### src/rtl/pet_stats_engine.sv
// pet_stats_engine
//   NUM_STATS saturating stat counters with a self-timed decay tick, a
//   valid/ready command port, and sleep/death tracking.
//
//   Optional build macro: AUTO_WAKE_EN. When it is defined, a sleeping pet
//   wakes at the end of any decay scan in which energy reaches the maximum.
//
// Ports
//   clk, rst_n   clock, asynchronous active-low reset
//   rand_in      free-running random byte (bits [7:6] drive extra decay)
//   cmd_valid    command present
//   cmd_ready    command accepted on this cycle if cmd_valid is also high
//   cmd_op       00 add, 01 sub, 10 set, 11 sleep toggle
//   cmd_idx      target channel (out-of-range index writes nothing)
//   cmd_amt      operand
//   stats_flat   channel i at [i*STAT_W +: STAT_W]
//   low_flags    registered, bit i = stat_i < LOW_THRESH
//   sleeping     pet asleep
//   alive        drops to 0 once dead, held until reset
//   tick         one-cycle pulse per decay tick

// One stat channel: its value register and its registered low flag.
module pet_stat_lane #(
  parameter int STAT_W     = 5,
  parameter int LOW_THRESH = 4
) (
  input  logic              clk,
  input  logic              rst_n,
  input  logic              wr_en,
  input  logic [STAT_W-1:0] wr_val,
  output logic [STAT_W-1:0] stat,
  output logic              low
);
  logic [STAT_W-1:0] stat_q;
  logic              low_q;

  always_ff @(posedge clk or negedge rst_n) begin
    if (!rst_n) begin
      stat_q <= '1;
      low_q  <= 1'b0;
    end else begin
      if (wr_en) stat_q <= wr_val;
      // Follows the stored value, so it lags any write by one cycle.
      low_q <= (int'(stat_q) < LOW_THRESH);
    end
  end

  assign stat = stat_q;
  assign low  = low_q;
endmodule

module pet_stats_engine #(
  parameter int NUM_STATS   = 6,
  parameter int STAT_W      = 5,
  parameter int TICK_DIV    = 10_000_000,
  parameter int LOW_THRESH  = 4,
  parameter int DEATH_TICKS = 8,
  parameter int HEALTH_IDX  = 2,
  parameter int ENERGY_IDX  = 4,
  localparam int IDX_W = (NUM_STATS <= 2) ? 1 : $clog2(NUM_STATS)
) (
  input  logic                        clk,
  input  logic                        rst_n,
  input  logic [7:0]                  rand_in,
  input  logic                        cmd_valid,
  output logic                        cmd_ready,
  input  logic [1:0]                  cmd_op,
  input  logic [IDX_W-1:0]            cmd_idx,
  input  logic [STAT_W-1:0]           cmd_amt,
  output logic [NUM_STATS*STAT_W-1:0] stats_flat,
  output logic [NUM_STATS-1:0]        low_flags,
  output logic                        sleeping,
  output logic                        alive,
  output logic                        tick
);
  localparam int CNT_W = (TICK_DIV <= 2) ? 1 : $clog2(TICK_DIV);
  localparam int ZC_W  = $clog2(DEATH_TICKS + 1);
  localparam logic [STAT_W:0] MAXV = {1'b0, {STAT_W{1'b1}}};

  localparam logic [1:0] OP_ADD = 2'b00;
  localparam logic [1:0] OP_SUB = 2'b01;
  localparam logic [1:0] OP_SET = 2'b10;
  localparam logic [1:0] OP_SLP = 2'b11;

  typedef enum logic [1:0] {S_IDLE, S_APPLY, S_DECAY, S_DEAD} state_e;

  typedef struct packed {
    logic [1:0]        op;
    logic [IDX_W-1:0]  idx;
    logic [STAT_W-1:0] amt;
  } cmd_t;

  state_e            state_q, state_d;
  cmd_t              cmd_q, cmd_d;
  logic [IDX_W-1:0]  scan_q, scan_d;
  logic [CNT_W-1:0]  cnt_q;
  logic [ZC_W-1:0]   zc_q, zc_d;
  logic              tick_q, par_q, pend_q, pend_clr;
  logic              sleep_q, sleep_d, alive_q, alive_d;
`ifdef AUTO_WAKE_EN
  logic              wake_q, wake_d;
`endif

  logic [NUM_STATS-1:0][STAT_W-1:0] stat_w;
  logic [NUM_STATS-1:0]             low_w, wr_en;
  logic [IDX_W-1:0]                 sel;
  logic [STAT_W-1:0]                cur, health_post;
  logic [STAT_W:0]                  cur_w, dlt, sum, res;
  logic                             up, tick_evt, last_scan;
  logic                             unused_rand;

  assign unused_rand = ^rand_in[5:0];

  // ---------------- channel lanes ----------------
  for (genvar g = 0; g < NUM_STATS; g++) begin : g_lane
    pet_stat_lane #(.STAT_W(STAT_W), .LOW_THRESH(LOW_THRESH)) u_lane (
      .clk    (clk),
      .rst_n  (rst_n),
      .wr_en  (wr_en[g]),
      .wr_val (res[STAT_W-1:0]),
      .stat   (stat_w[g]),
      .low    (low_w[g])
    );
  end

  // ---------------- prescaler ----------------
  assign tick_evt = (cnt_q == CNT_W'(TICK_DIV - 1));

  // ---------------- shared datapath ----------------
  // Only one channel is ever written per cycle (APPLY target or the scan
  // index), so one saturating add/sub unit serves all lanes.
  assign sel       = (state_q == S_APPLY) ? cmd_q.idx : scan_q;
  assign last_scan = (scan_q == IDX_W'(NUM_STATS - 1));

  always_comb begin
    cur = '0;
    for (int i = 0; i < NUM_STATS; i++)
      if (sel == IDX_W'(i)) cur = stat_w[i];
  end

  always_comb begin
    cur_w = {1'b0, cur};
    up    = 1'b0;
    dlt   = '0;
    if (state_q == S_APPLY) begin
      up  = (cmd_q.op == OP_ADD);
      dlt = {1'b0, cmd_q.amt};
    end else if (sleep_q) begin
      if (scan_q == IDX_W'(ENERGY_IDX)) begin
        up  = 1'b1;
        dlt = (STAT_W+1)'(2);
      end else begin
        // Asleep, other channels only lose a point on every other tick.
        dlt = {{STAT_W{1'b0}}, par_q};
      end
    end else begin
      dlt = (rand_in[7:6] == 2'b11) ? (STAT_W+1)'(2) : (STAT_W+1)'(1);
    end
    sum = cur_w + dlt;   // cannot overflow STAT_W+1 bits
    if (up)               res = (sum > MAXV) ? MAXV : sum;
    else if (dlt > cur_w) res = '0;
    else                  res = cur_w - dlt;
    if ((state_q == S_APPLY) && (cmd_q.op == OP_SET)) res = {1'b0, cmd_q.amt};
  end

  always_comb begin
    for (int i = 0; i < NUM_STATS; i++)
      wr_en[i] = ((state_q == S_APPLY) && (cmd_q.op != OP_SLP) && (cmd_q.idx == IDX_W'(i)))
              || ((state_q == S_DECAY) && (scan_q == IDX_W'(i)));
  end

  // Health as it will be after this cycle's write, for the end-of-scan check.
  assign health_post = (scan_q == IDX_W'(HEALTH_IDX)) ? res[STAT_W-1:0] : stat_w[HEALTH_IDX];

  assign cmd_ready = (state_q == S_IDLE) & ~pend_q & alive_q;

  // ---------------- control FSM ----------------
  always_comb begin
    state_d  = state_q;
    scan_d   = scan_q;
    cmd_d    = cmd_q;
    zc_d     = zc_q;
    sleep_d  = sleep_q;
    alive_d  = alive_q;
    pend_clr = 1'b0;
`ifdef AUTO_WAKE_EN
    wake_d   = wake_q;
`endif
    unique case (state_q)
      S_IDLE: begin
        // Pending decay wins over a waiting command.
        if (pend_q) begin
          state_d  = S_DECAY;
          scan_d   = '0;
          pend_clr = 1'b1;
`ifdef AUTO_WAKE_EN
          wake_d   = 1'b0;
`endif
        end else if (cmd_valid && cmd_ready) begin
          cmd_d.op  = cmd_op;
          cmd_d.idx = cmd_idx;
          cmd_d.amt = cmd_amt;
          state_d   = S_APPLY;
        end
      end
      S_APPLY: begin
        if (cmd_q.op == OP_SLP) sleep_d = ~sleep_q;
        state_d = S_IDLE;
      end
      S_DECAY: begin
`ifdef AUTO_WAKE_EN
        if (sleep_q && (scan_q == IDX_W'(ENERGY_IDX)) && (res == MAXV)) wake_d = 1'b1;
`endif
        if (last_scan) begin
`ifdef AUTO_WAKE_EN
          if (wake_d) sleep_d = 1'b0;
`endif
          state_d = S_IDLE;
          if (health_post == '0) begin
            zc_d = zc_q + ZC_W'(1);
            if (zc_d == ZC_W'(DEATH_TICKS)) begin
              alive_d = 1'b0;
              state_d = S_DEAD;
            end
          end else begin
            zc_d = '0;
          end
        end else begin
          scan_d = scan_q + IDX_W'(1);
        end
      end
      S_DEAD:  state_d = S_DEAD;
      default: state_d = S_IDLE;
    endcase
  end

  always_ff @(posedge clk or negedge rst_n) begin
    if (!rst_n) begin
      state_q <= S_IDLE;
      scan_q  <= '0;
      cmd_q   <= '0;
      cnt_q   <= '0;
      tick_q  <= 1'b0;
      par_q   <= 1'b0;
      pend_q  <= 1'b0;
      zc_q    <= '0;
      sleep_q <= 1'b0;
      alive_q <= 1'b1;
`ifdef AUTO_WAKE_EN
      wake_q  <= 1'b0;
`endif
    end else begin
      state_q <= state_d;
      scan_q  <= scan_d;
      cmd_q   <= cmd_d;
      cnt_q   <= tick_evt ? '0 : cnt_q + CNT_W'(1);
      tick_q  <= tick_evt;
      par_q   <= par_q ^ tick_evt;
      // A fresh tick outranks the clear; a tick on top of pending is lost.
      pend_q  <= tick_evt | (pend_q & ~pend_clr);
      zc_q    <= zc_d;
      sleep_q <= sleep_d;
      alive_q <= alive_d;
`ifdef AUTO_WAKE_EN
      wake_q  <= wake_d;
`endif
    end
  end

  assign stats_flat = stat_w;
  assign low_flags  = low_w;
  assign sleeping   = sleep_q;
  assign alive      = alive_q;
  assign tick       = tick_q;
endmodule
### config.mk
export PLATFORM = ihp-sg13g2
export DESIGN_NAME = pet_stats_engine
export DESIGN_NICKNAME = d
export VERILOG_FILES = /design/src/rtl/pet_stats_engine.sv
export SDC_FILE = /design/constraint.sdc
export NUM_CORES = 1
export LEC_CHECK = 0
export BUFFER_PORTS_ARGS = -buffer_cell sg13g2_buf_2
export CAP_MARGIN = 20
export CORE_MARGIN = 25
export CORE_UTILIZATION = 61
export CTS_CLUSTER_DIAMETER = 40
export CTS_CLUSTER_SIZE = 8
export DETAILED_ROUTE_END_ITERATION = 7
export HOLD_SLACK_MARGIN = 0.06
export MAX_ROUTING_LAYER = Metal4
export PLACE_DENSITY_LB_ADDON = 0.1
export SLEW_MARGIN = 20
export SYNTH_ARGS = -nofsm -noshare
export SYNTH_HDL_FRONTEND = slang
export SYNTH_SLANG_ARGS = --single-unit
### constraint.sdc
create_clock -name clk -period 4.3 [get_ports clk]
set_input_delay 0.43 -clock clk [delete_from_list [all_inputs] [get_ports clk]]
set_output_delay 0.43 -clock clk [all_outputs]
set_load 0.005 [all_outputs]
## After elaboration in Yosys (flattened, before gate mapping)

Index checks and enable logic that the tools add are counted.

- Bits in registers: 84

- Add/subtract/negate cells: 5
- Magnitude comparators: 8
- Eq/ne operators: 28
- Multiplexer cells: 32
- Bitwise gates (word level): 8
- Reductions and logical operators: 34

Operators by type and width:

| operator | count |
|---|---|
| two-way mux 5 bit | 11 |
| less-than comparator 5 x 3 -> 1 bit (second input constant) | 6 |
| adder 24 x 1 -> 24 bit (second input constant) | 1 |
| equality test 24 bit (second input constant) | 1 |
| two-way mux 24 bit | 1 |
| equality test 3 x 2 -> 1 bit (second input constant) | 6 |
| equality test 3 bit (second input constant) | 6 |
| logical AND 1 bit | 15 |
| two-way mux 2 bit | 7 |
| two-way mux 6 bit | 2 |
| equality test 2 bit (second input constant) | 5 |
| equality test 3 x 1 -> 1 bit (second input constant) | 3 |
| zero test 3 bit | 3 |
| two-way mux 3 bit | 3 |
| inequality test 2 bit (second input constant) | 4 |
| case mux 2 bit (4 select lines) | 1 |
| adder 5 x 6 -> 6 bit | 1 |
| greater-than comparator 6 x 5 -> 1 bit | 1 |
| greater-than comparator 6 x 5 -> 1 bit (second input constant) | 1 |
| logical OR 1 bit | 6 |
| case mux 3 bit (2 select lines) | 1 |
| AND reduction 2 bit | 3 |
| AND reduction 3 bit | 2 |
| zero test 5 bit | 1 |
| other kinds (15) | 24 |

## Logic depth before layout (Yosys ltp)

Gate-level depths: netlist (run 1).

- Depth after elaboration: 19
- Mapped depth: 18

## By module

From an unflattened synthesis (run 1), not the netlist that was laid out.

- Cell total of the unflattened synthesis: 610
- Area total of the unflattened synthesis: 9,686.6 µm²

By module, submodules not included:

| module | times used | cells an instance | area each (µm²) | seq. area each (µm²) |
|---|---|---|---|---|
| pet_stats_engine | 1 | 472 | 6,627.5 | 2,351.5 |
| pet_stat_lane | 6 | 23 | 509.8 | 293.9 |

## Worst setup path after synthesis (run 1)

Ideal clock, no wire load.

- Path type: flip-flop to flip-flop
- From: reg state_q[0]
- To: reg alive_q, in the netlist alive
- Library setup time: 125 ps
- Arrival: 2,199 ps
- Data required time: 4,175 ps
- Path slack: 1,975 ps
- Stages on the path, launching flop included: 18
- Clock period less this slack: 2,325 ps
- Path through: dfrbpq_1 > buf_16 > nor2b_2 > buf_8 > mux2_2 > a221oi_1 > or3_1 > buf_2 > or4_1 > nand3_1 > a221oi_1 > a22oi_1 > a21o_1 > a21o_1 > buf_1 > and2_1 > a21oi_2 > o21ai_1

- Cells in the longest elaborated chain, start to end: 17
- Elaborated cells between the ends (all ways): 29

RTL lines:

| what | RTL line | source |
|---|---|---|
| from (decl) | 93 | `state_e state_q, state_d;` |
| from (signal assigned) | 253 | `state_q <= state_d;` |
| equality test 2 x 1 -> 1 bit | 132, 145, 163 |  |
| two-way mux 3 bit | 132 | `assign sel = (state_q == S_APPLY) ? cmd_q.idx : scan_q;` |
| zero test 3 bit | 138 | `if (sel == IDX_W'(i)) cur = stat_w[i];` |
| two-way mux 5 bit (6 in a row) | 138 |  |
| adder 5 x 6 -> 6 bit | 159 | `sum = cur_w + dlt;` |
| greater-than comparator 6 x 5 -> 1 bit | 160 | `if (up) res = (sum > MAXV) ? MAXV : sum;` |
| two-way mux 5 bit (2 in a row) | 160 |  |
| two-way mux 5 bit | 163 | `if ((state_q == S_APPLY) && (cmd_q.op == OP_SET)) res = {1'b0, cmd_q.amt};` |
| two-way mux 5 bit | 173 | `assign health_post = (scan_q == IDX_W'(HEALTH_IDX)) ? res[STAT_W-1:0] : stat_w[HEALTH_IDX];` |
| zero test 5 bit | 219 | `if (health_post == '0) begin` |
| AND reduction 4 bit (no line) (*) | n/a |  |
| to (signal assigned) | 263 | `alive_q <= alive_d;` |
| to (decl) | 99 | `logic sleep_q, sleep_d, alive_q, alive_d;` |

Mark *: on every way between the ends. The rest lies on a longest branch, timed or not.
A chain may end at the register's enable or synchronous reset.

## Final worst setup path (run 1)

- From: reg state_q[0]
- To: reg zc_q[0]

- Cells in the longest elaborated chain, start to end: 17
- Elaborated cells between the ends (all ways): 30

RTL lines:

| what | RTL line | source |
|---|---|---|
| equality test 2 x 1 -> 1 bit | 132, 145, 163 |  |
| two-way mux 3 bit | 132 |  |
| zero test 3 bit | 138 |  |
| two-way mux 5 bit (6 in a row) | 138 |  |
| adder 5 x 6 -> 6 bit | 159 |  |
| greater-than comparator 6 x 5 -> 1 bit | 160 |  |
| two-way mux 5 bit (2 in a row) | 160 |  |
| two-way mux 5 bit | 163 |  |
| two-way mux 5 bit | 173 |  |
| zero test 5 bit | 219 |  |
| two-way mux 4 bit | 219 |  |
| to (signal assigned) | 261 | `zc_q <= zc_d;` |
| to (decl) | 97 | `logic [ZC_W-1:0] zc_q, zc_d;` |

Several ways; a longest one is shown, not always the timed one.

==> results.md, run 1 <==
* Die Ht at between 150 and 200 µm
* Die W at around 170 µm
* Fmax at between 0.3 and 0.4 GHz
* Max-fanout violation count at 1
* Dominant synthesized flop cell: dfrbpq_1
* Seq cells post-synth at between 80 and 90
* Min Hold Slack at around 0.28 ns
* Worst hold stages at 1
* DR WL Metal3 at just under 8000 µm
* Post_cts resized at 0
* Post-layout util at 0.6818
* GR Util Metal3 at 0.1199
* Actual slew at the worst max-slew pin at between 0.4 and 0.5 ns
* Placed cell count at about 660
* Vias at 4593
* Post-synthesis sequential area ratio at 0.4354
* Layout Nets at 698
* Setup repair bufs after CTS at 0
* Antenna Nets Post-Route at 0
* Clock latency on the worst-skew pair at approximately 0.34 ns
* Failing checks: fanout limit
* Setup violations, final at 0
* Endpoint type of the worst setup path: flip-flop
* Starting Density at 0.6309
* Crit path launch type: flip-flop
* Mapped Area at ~9500 µm²
* Type of the worst min-delay path: reg2reg
* RSZ-0062 raised after global routing: no
* GR peak layer: Metal2
* Worst reg2reg path endpoint: zc_q[0]
* Area grow syn2layout at 8.063%
* Num rows at 32
* Tcrit/Tclk final at 0.7631
* Lkg Pwr at around 350 nW
* Clock Path Buffers at 2
* Routed length on Metal2 at between 10000 and 15000 µm
* Clk root buf: buf_4
* Metal4 Resource Use GR at 0.002614
* Arr. time, crit path at approximately 3.5 ns
* Final slew viol count at 0
* Hold Startpoint: cnt_q[3]
* Reg-to-reg setup timing slack at ~1 ns
* WP buf/inv at 3
* DRC Markers at 0
* Area of the multi-input gates at 4614 µm²
* TritonCTS Buffers at 17
* First-pass GRT wire length at approximately 30000 µm
* GRT Util Overall at 0.1158
* Syn Area/Cell at ~15 µm²
* Clock slew at reported path FFs at roughly 0.040 ns
* Metal4 wire len at just over 1000 µm
* DP HPWL at approximately 15000 µm
* Die area at 30440 µm²
* Initial antenna violation count at 0
* R2R cell count at 16
* WL/cell at about 27 µm
* Critical path, cell by cell: nor2b_2 > buf_1 > buf_1 > mux2_1 > mux2_1 > nor2_1 > or4_1 > a21oi_2 > a21oi_1 > o21ai_1 > nand2_1 > a221oi_1 > buf_1 > and4_1 > a21oi_2 > o21ai_1
* CP most frequent cell: buf_1
* Worst-path fanout max at 8
* Worst IR drop on VDD at between 2 and 3 mV
* ANT cells at 0
* CP max stage cell: dfrbpq_1
* Yosys cell types at 36
* Minimum clock period at ~3.3 ns
* First-pass iteration count of the detailed router at 5
* Clk sinks at 84
* Largest net degree at the start of global routing at 17
* TNS Setup at 0 ns
* PortBufs at 54
* Max H-tree Level at 4
* I/O Pins at 61
* Yosys warns at 1
* Crit path kind: reg2reg
* Endpoints failing hold at 0
* Fill cell total of the finished layout at 751
* Status: finished with violations
* Syn_nets at approximately 640
* DR iter-0 viols at roughly 370
* Layout cell share with drive strength beyond 1 at 0.1179
* Post-Synthesis Cells at 614
* Vias in the first global route at 4532
* Post-Layout Cell Count at between 600 and 700
* Hold-fix buffers, CTS at 0
* Tap cell count at 0
* Core area at between 10000 and 15000 µm²
* GRT Metal2 Usage at 0.2236
* Max stage delay on crit path at 0.28 ns
* Routability congestion estimate at between 0.6 and 0.7
* DR vias/cell at around 6.7
* Total grt overflow at 0
* Register Area at 4115 µm²
* Worst clock skew at about 0.0096 ns
* P per Cell Area at about 150 nW/µm²
* CP required at around 4.5 ns
* Hold worst-path end: cnt_q[3]
* R2r startpoint: state_q[0]
* Slew headroom at 0.8175
* Routed Wire Length at 18830 µm
* Top delay family on crit path: simple AND/OR/NAND/NOR gates
* Max_cap viols at 0
* CTS tree: done
[cells in the final DEF (no fill, tap or decap), types with 2 or more instances in the layout]
cell	instances
dfrbpq_1	84
inv_1	60
nor2_1	59
buf_2	54
nand2_1	51
mux2_1	41
buf_1	38
o21ai_1	35
a21oi_1	35
nor2b_1	23
nand3_1	21
xnor2_1	20
nor3_1	18
and2_1	18
a22oi_1	18
buf_8	16
a221oi_1	15
xor2_1	13
nand4_1	11
nand2b_1	8
a21o_1	7
and4_1	5
and3_1	5
nor4_1	5
or4_1	5
nand3b_1	4
or2_1	4
or3_1	3
nor3_2	3
nor2b_2	2
a21oi_2	2
[per-stage QoR]
stage	area, µm²	setup slack, ns	total power (W)
4_1_cts	10210	1.062	0.001593
5_1_grt	10210	0.7679	0.001629
2_1_floorplan	9451	1.975	0.001065
6_report	10210	1.018	0.001582
3_3_place_gp	9756	1.242	0.001091
3_5_place_dp	9756	1.094	0.001092
[layout make-up]
class / count / area share
multi-input cells: 434 / 0.4518
flip-flops and latches: 84 / 0.4029
repair buffers: 92 / 0.07497
clock buffers: 17 / 0.03837
inverters: 48 / 0.02558
clock inverters: 12 / 0.006395
[cell families after synthesis]
group                  share of synthesized area
buffers and inverters                    0.07641
multiplexers                             0.08083
AO/OA/AOI/OAI                             0.1234
flip-flops                                0.4354
AND/OR/NAND/NOR                           0.2333
XOR/XNOR                                 0.05069
[layer usage]
| layer | part of all wire | vias to the layer above |
|---|---|---|
| Metal1 | - | 2290 |
| Metal2 | 0.54 | 2109 |
| Metal3 | 0.41 | 194 |
| Metal4 | 0.054 | 0 |
| Metal5 | 0 | - |
[sequential cells by signal, indices dropped and copies added, names as in the netlist]
register / count
alive: 1
cmd_q: 10
cnt_q: 24
g_lane.u_lane.low: 6
g_lane.u_lane.stat: 30
par_q: 1
pend_q: 1
scan_q: 3
sleeping: 1
state_q: 2
tick: 1
zc_q: 4
[worst max-delay path by stage]
stage                     slack, ns      end  cells after the start  startpoint
after global placement         1.24  zc_q[3]                     16  state_q[0]
after global routing           0.77  zc_q[0]                     16  state_q[0]
after floorplan                1.98    alive                     17  state_q[0]
after detailed placement       1.09  zc_q[0]                     16  state_q[0]
final                          1.02  zc_q[0]                     16  state_q[0]
after CTS                      1.06  zc_q[0]                     16  state_q[0]
[where the power goes]
group / internal, W / switching, W / total (W)
combinational: 0.0000179 / 0.0000318 / 0.0000498
sequential: 0.00103 / 0.00000276 / 0.00103
clock: 0.000289 / 0.000211 / 0.000500
total: 0.00134 / 0.000246 / 0.00158
[synth_stat cells, types with 7 or more instances]
| cell | number | share of area |
|---|---|---|
| mux2_1 | 41 | 0.079 |
| a221oi_1 | 15 | 0.023 |
| nand2b_1 | 8 | 0.0077 |
| o21ai_1 | 35 | 0.034 |
| xnor2_1 | 20 | 0.031 |
| nor2b_1 | 23 | 0.022 |
| nand4_1 | 11 | 0.013 |
| nor2_1 | 59 | 0.045 |
| xor2_1 | 13 | 0.020 |
| nor3_1 | 18 | 0.017 |
| dfrbpq_1 | 84 | 0.44 |
| a21oi_1 | 35 | 0.034 |
| a21o_1 | 7 | 0.0094 |
| and2_1 | 18 | 0.017 |
| a22oi_1 | 18 | 0.021 |
| nand2_1 | 51 | 0.039 |
| buf_2 | 19 | 0.018 |
| buf_1 | 25 | 0.019 |
| nand3_1 | 21 | 0.020 |
| inv_1 | 48 | 0.028 |
Power figures use the tool's default switching activity.
==> run 2: changes to the inputs <==
--- a/config.mk
+++ b/config.mk
@@ -5,10 +5,11 @@
 export SDC_FILE = /design/constraint.sdc
 export NUM_CORES = 1
 export LEC_CHECK = 0
+export ABC_AREA = 1
 export BUFFER_PORTS_ARGS = -buffer_cell sg13g2_buf_2
 export CAP_MARGIN = 20
 export CORE_MARGIN = 25
-export CORE_UTILIZATION = 61
+export CORE_UTILIZATION = 53
 export CTS_CLUSTER_DIAMETER = 40
 export CTS_CLUSTER_SIZE = 8
 export DETAILED_ROUTE_END_ITERATION = 7
==> constraint.sdc (replaced) <==
create_clock -name clk -period 3 [get_ports clk]
set_input_delay 0.3 -clock clk [delete_from_list [all_inputs] [get_ports clk]]
set_output_delay 0.3 -clock clk [all_outputs]
set_load 0.005 [all_outputs]
==> run 2 against run 1 <==
Effect of this change:
- the run still ends with fanout limit unresolved
- non-clock buffer count is 4 lower
- register-to-register slack worse by 0.67 ns
- synthesized cell count is 5.5% lower
- setup slack worse by 0.67 ns
- critical path type unchanged
- largest cell class is now sequential cells
- largest power group unchanged
==> results.md, run 2 <==
* Status: finished with violations
* Failing checks: fanout limit
* Dominant synthesized flop cell: dfrbpq_1
* Type of the worst min-delay path: in2reg
* WL/cell at around 23 µm
* CP max stage cell: dfrbpq_1
* ANT cells at 0
* Syn_nets at between 600 and 700
* Hold-fix buffers, CTS at 0
* Post-Synthesis Cells at 580
* Worst hold stages at 3
* WP buf/inv at 2
* TritonCTS Buffers at 17
* Clock Path Buffers at 2
* Register Area at a little over 4000 µm²
* Layout Nets at 688
* Setup slack at placement at 0.2818 ns
* Max-fanout violation count at 1
* CTS tree: done
* Post-synthesis compound-gate area fraction at 0.07210
* Initial antenna violation count at 0
* Max_cap viols at 0
* Starting Density at 0.5529
* Final slew viol count at 0
* Minimum clock period at 2.651 ns
* Routed Wire Length at between 15000 and 20000 µm
* R2r startpoint: state_q[1]
* Largest net degree at the start of global routing at 17
* Arr. time, crit path at roughly 2.9 ns
* Endpoint type of the worst setup path: flip-flop
* Worst clock skew at approximately 0.0096 ns
* Commonest non-fill, non-tap cell in the layout: inv_1
* Antenna Nets Post-Route at 0
* Crit path launch type: flip-flop
* Area of the multi-input gates at 3558 µm²
* Xor and xnor area share after synthesis at 0.03638
* Setup violations, final at 0
* DR iter-0 viols at 200
* Top delay family on crit path: simple AND/OR/NAND/NOR gates
* Min Hold Slack at around 0.14 ns
* Total grt overflow at 0
* Synth top area share at 0.4911
* Fill cell total of the finished layout at ~800
* RSZ-0062 raised after global routing: no
* Tap cell count at 0
* Area grow syn2layout at 11.97%
* Top cells by area, synth: dfrbpq_1 (49%), nor2_1 (7.0%), nand3_1 (5.5%), a21oi_1 (5.4%), nand2_1 (5.4%)
* Worst IR drop on VDD at 26.97 mV
* Num rows at 32
* Yosys cell types at 27
* Area after DPL at slightly below 9000 µm²
* Actual slew at the worst max-slew pin at 0.2950 ns
* Post-synthesis simple-gate area fraction at 0.3075
* Crit path kind: reg2reg
* Die Ht at around 180 µm
* Hold Startpoint: cmd_idx[1]
* Lkg Pwr at ~410 nW
* Crit path from: state_q[1]
* Slew headroom at 0.8823
* Top-count cell post-synth: dfrbpq_1
* R2R cell count at 27
* Largest family of logic cells by synthesized area: simple AND/OR/NAND/NOR gates
* Multiplexer share of the synthesized area at 0.008662
* TNS Setup at 0 ns
* Max H-tree Level at 4
* Fin area at ~9400 µm²
* Yosys warns at 1
* Reg-to-reg setup timing slack at ~0.35 ns
* Layout cell share with drive strength beyond 1 at 0.2053
* Worst-path fanout max at 7
* Vias at 3883
* Post-synthesis sequential area ratio at 0.4911
* Clk root buf: buf_4
* DR vias/cell at about 5.7
* Synth top cells by count: dfrbpq_1 (84), inv_1 (81), nor2_1 (81)
* GRT Util Overall at 0.09761
* Area leader, netlist: dfrbpq_1
* Mapped Area at ~8400 µm²
* CP required at ~3.2 ns
* Syn Area/Cell at between 10 and 15 µm²
* Endpoints failing hold at 0
* Clk sinks at 84
* Most frequent cells in the layout: inv_1 (93), dfrbpq_1 (83), nor2_1 (81)
* Die area at a little over 30000 µm²
* Tcrit/Tclk final at 0.8837
* Vias in the first global route at approximately 4000
* Die W at ~180 µm
* Routability congestion estimate at 0.6173
* Clock slew at reported path FFs at about 0.030 ns
* Clock latency on the worst-skew pair at around 0.34 ns
* Placed cell count at 643
* PortBufs at 54
* Max stage delay on crit path at roughly 0.24 ns
* DRC Markers at 0
* Hold worst-path end: cmd_q[6]
* Core area at about 15000 µm²
* First-pass iteration count of the detailed router at 4
* Setup WS post-layout at about 0.35 ns
* Max FFs per register at 30
* DP HPWL at 12480 µm
* I/O Pins at 61
* Fmax at 0.3772 GHz
* P per Cell Area at about 470 nW/µm²
* Worst reg2reg path endpoint: zc_q[3]
* Post-Layout Cell Count at between 600 and 700
* Seq cells post-synth at 84
* First-pass GRT wire length at around 25000 µm
==> run 2: metrics by stage <==
step | utilization | total power (W)
after detailed placement | 0.5864 | 0.003700
after global placement | 0.5864 | 0.003656
final | 0.6191 | 0.004436
after CTS | 0.6166 | 0.004418
after global routing | 0.6191 | 0.004750
after floorplan | - | 0.003078
==> run 2: timing repair <==
item | 4_1_cts | 5_1_grt
gates resized for setup | 0 | 1
setup buffers | 0 | 5
setup endpoints to repair | 0 | 6
==> run 2: cells by family (layout without fill, tap and decap cells) <==
group | after synthesis | after routing
compound gates | 65 | 65
xor+xnor | 21 | 21
buf+inv | 110 | 207
flops | 84 | 84
mux | 4 | 4
simple gates | 296 | 296
==> run 2: how the worst max path moves through the flow <==
stage,endpoint,depth (start not counted),slack [ns]
after floorplan,state_q[0],27,0.88
after global placement,zc_q[3],24,0.36
after detailed placement,zc_q[3],24,0.28
after CTS,zc_q[3],24,0.24
after global routing,zc_q[3],27,0.04
final,zc_q[3],27,0.35
==> run 2: power breakdown <==
group | internal (W) | total (W) | switching (W)
clock network | 0.000414 | 0.000707 | 0.000293
registers | 0.00182 | 0.00191 | 0.0000901
logic | 0.000631 | 0.00182 | 0.00118
==> run 2: final cells by class <==
class                   count  share of cell area
clock inverters            12            0.006962
flip-flops and latches     84              0.4388
clock buffers              17             0.04177
repair buffers             88             0.07851
multi-input cells         386              0.3792
inverters                  90             0.05473
==> run 2: worst register-to-register path: cells and delay by family (launching register included) <==
kind	cells	stage delay, ns
AND/OR/NAND/NOR	23	1.85
flip-flops	1	0.24
buffers and inverters	2	0.21
XOR/XNOR	1	0.16
AO/OA/AOI/OAI	1	0.08
==> run 2: per-layer routing <==
layer | GRT usage | vias to the layer above | wire [µm]
Metal5 | - | - | 0
Metal4 | 0.0005775 | 0 | 385
Metal3 | 0.1080 | 75 | 6387
Metal2 | 0.1812 | 1722 | 8965
Metal1 | - | 2086 | -
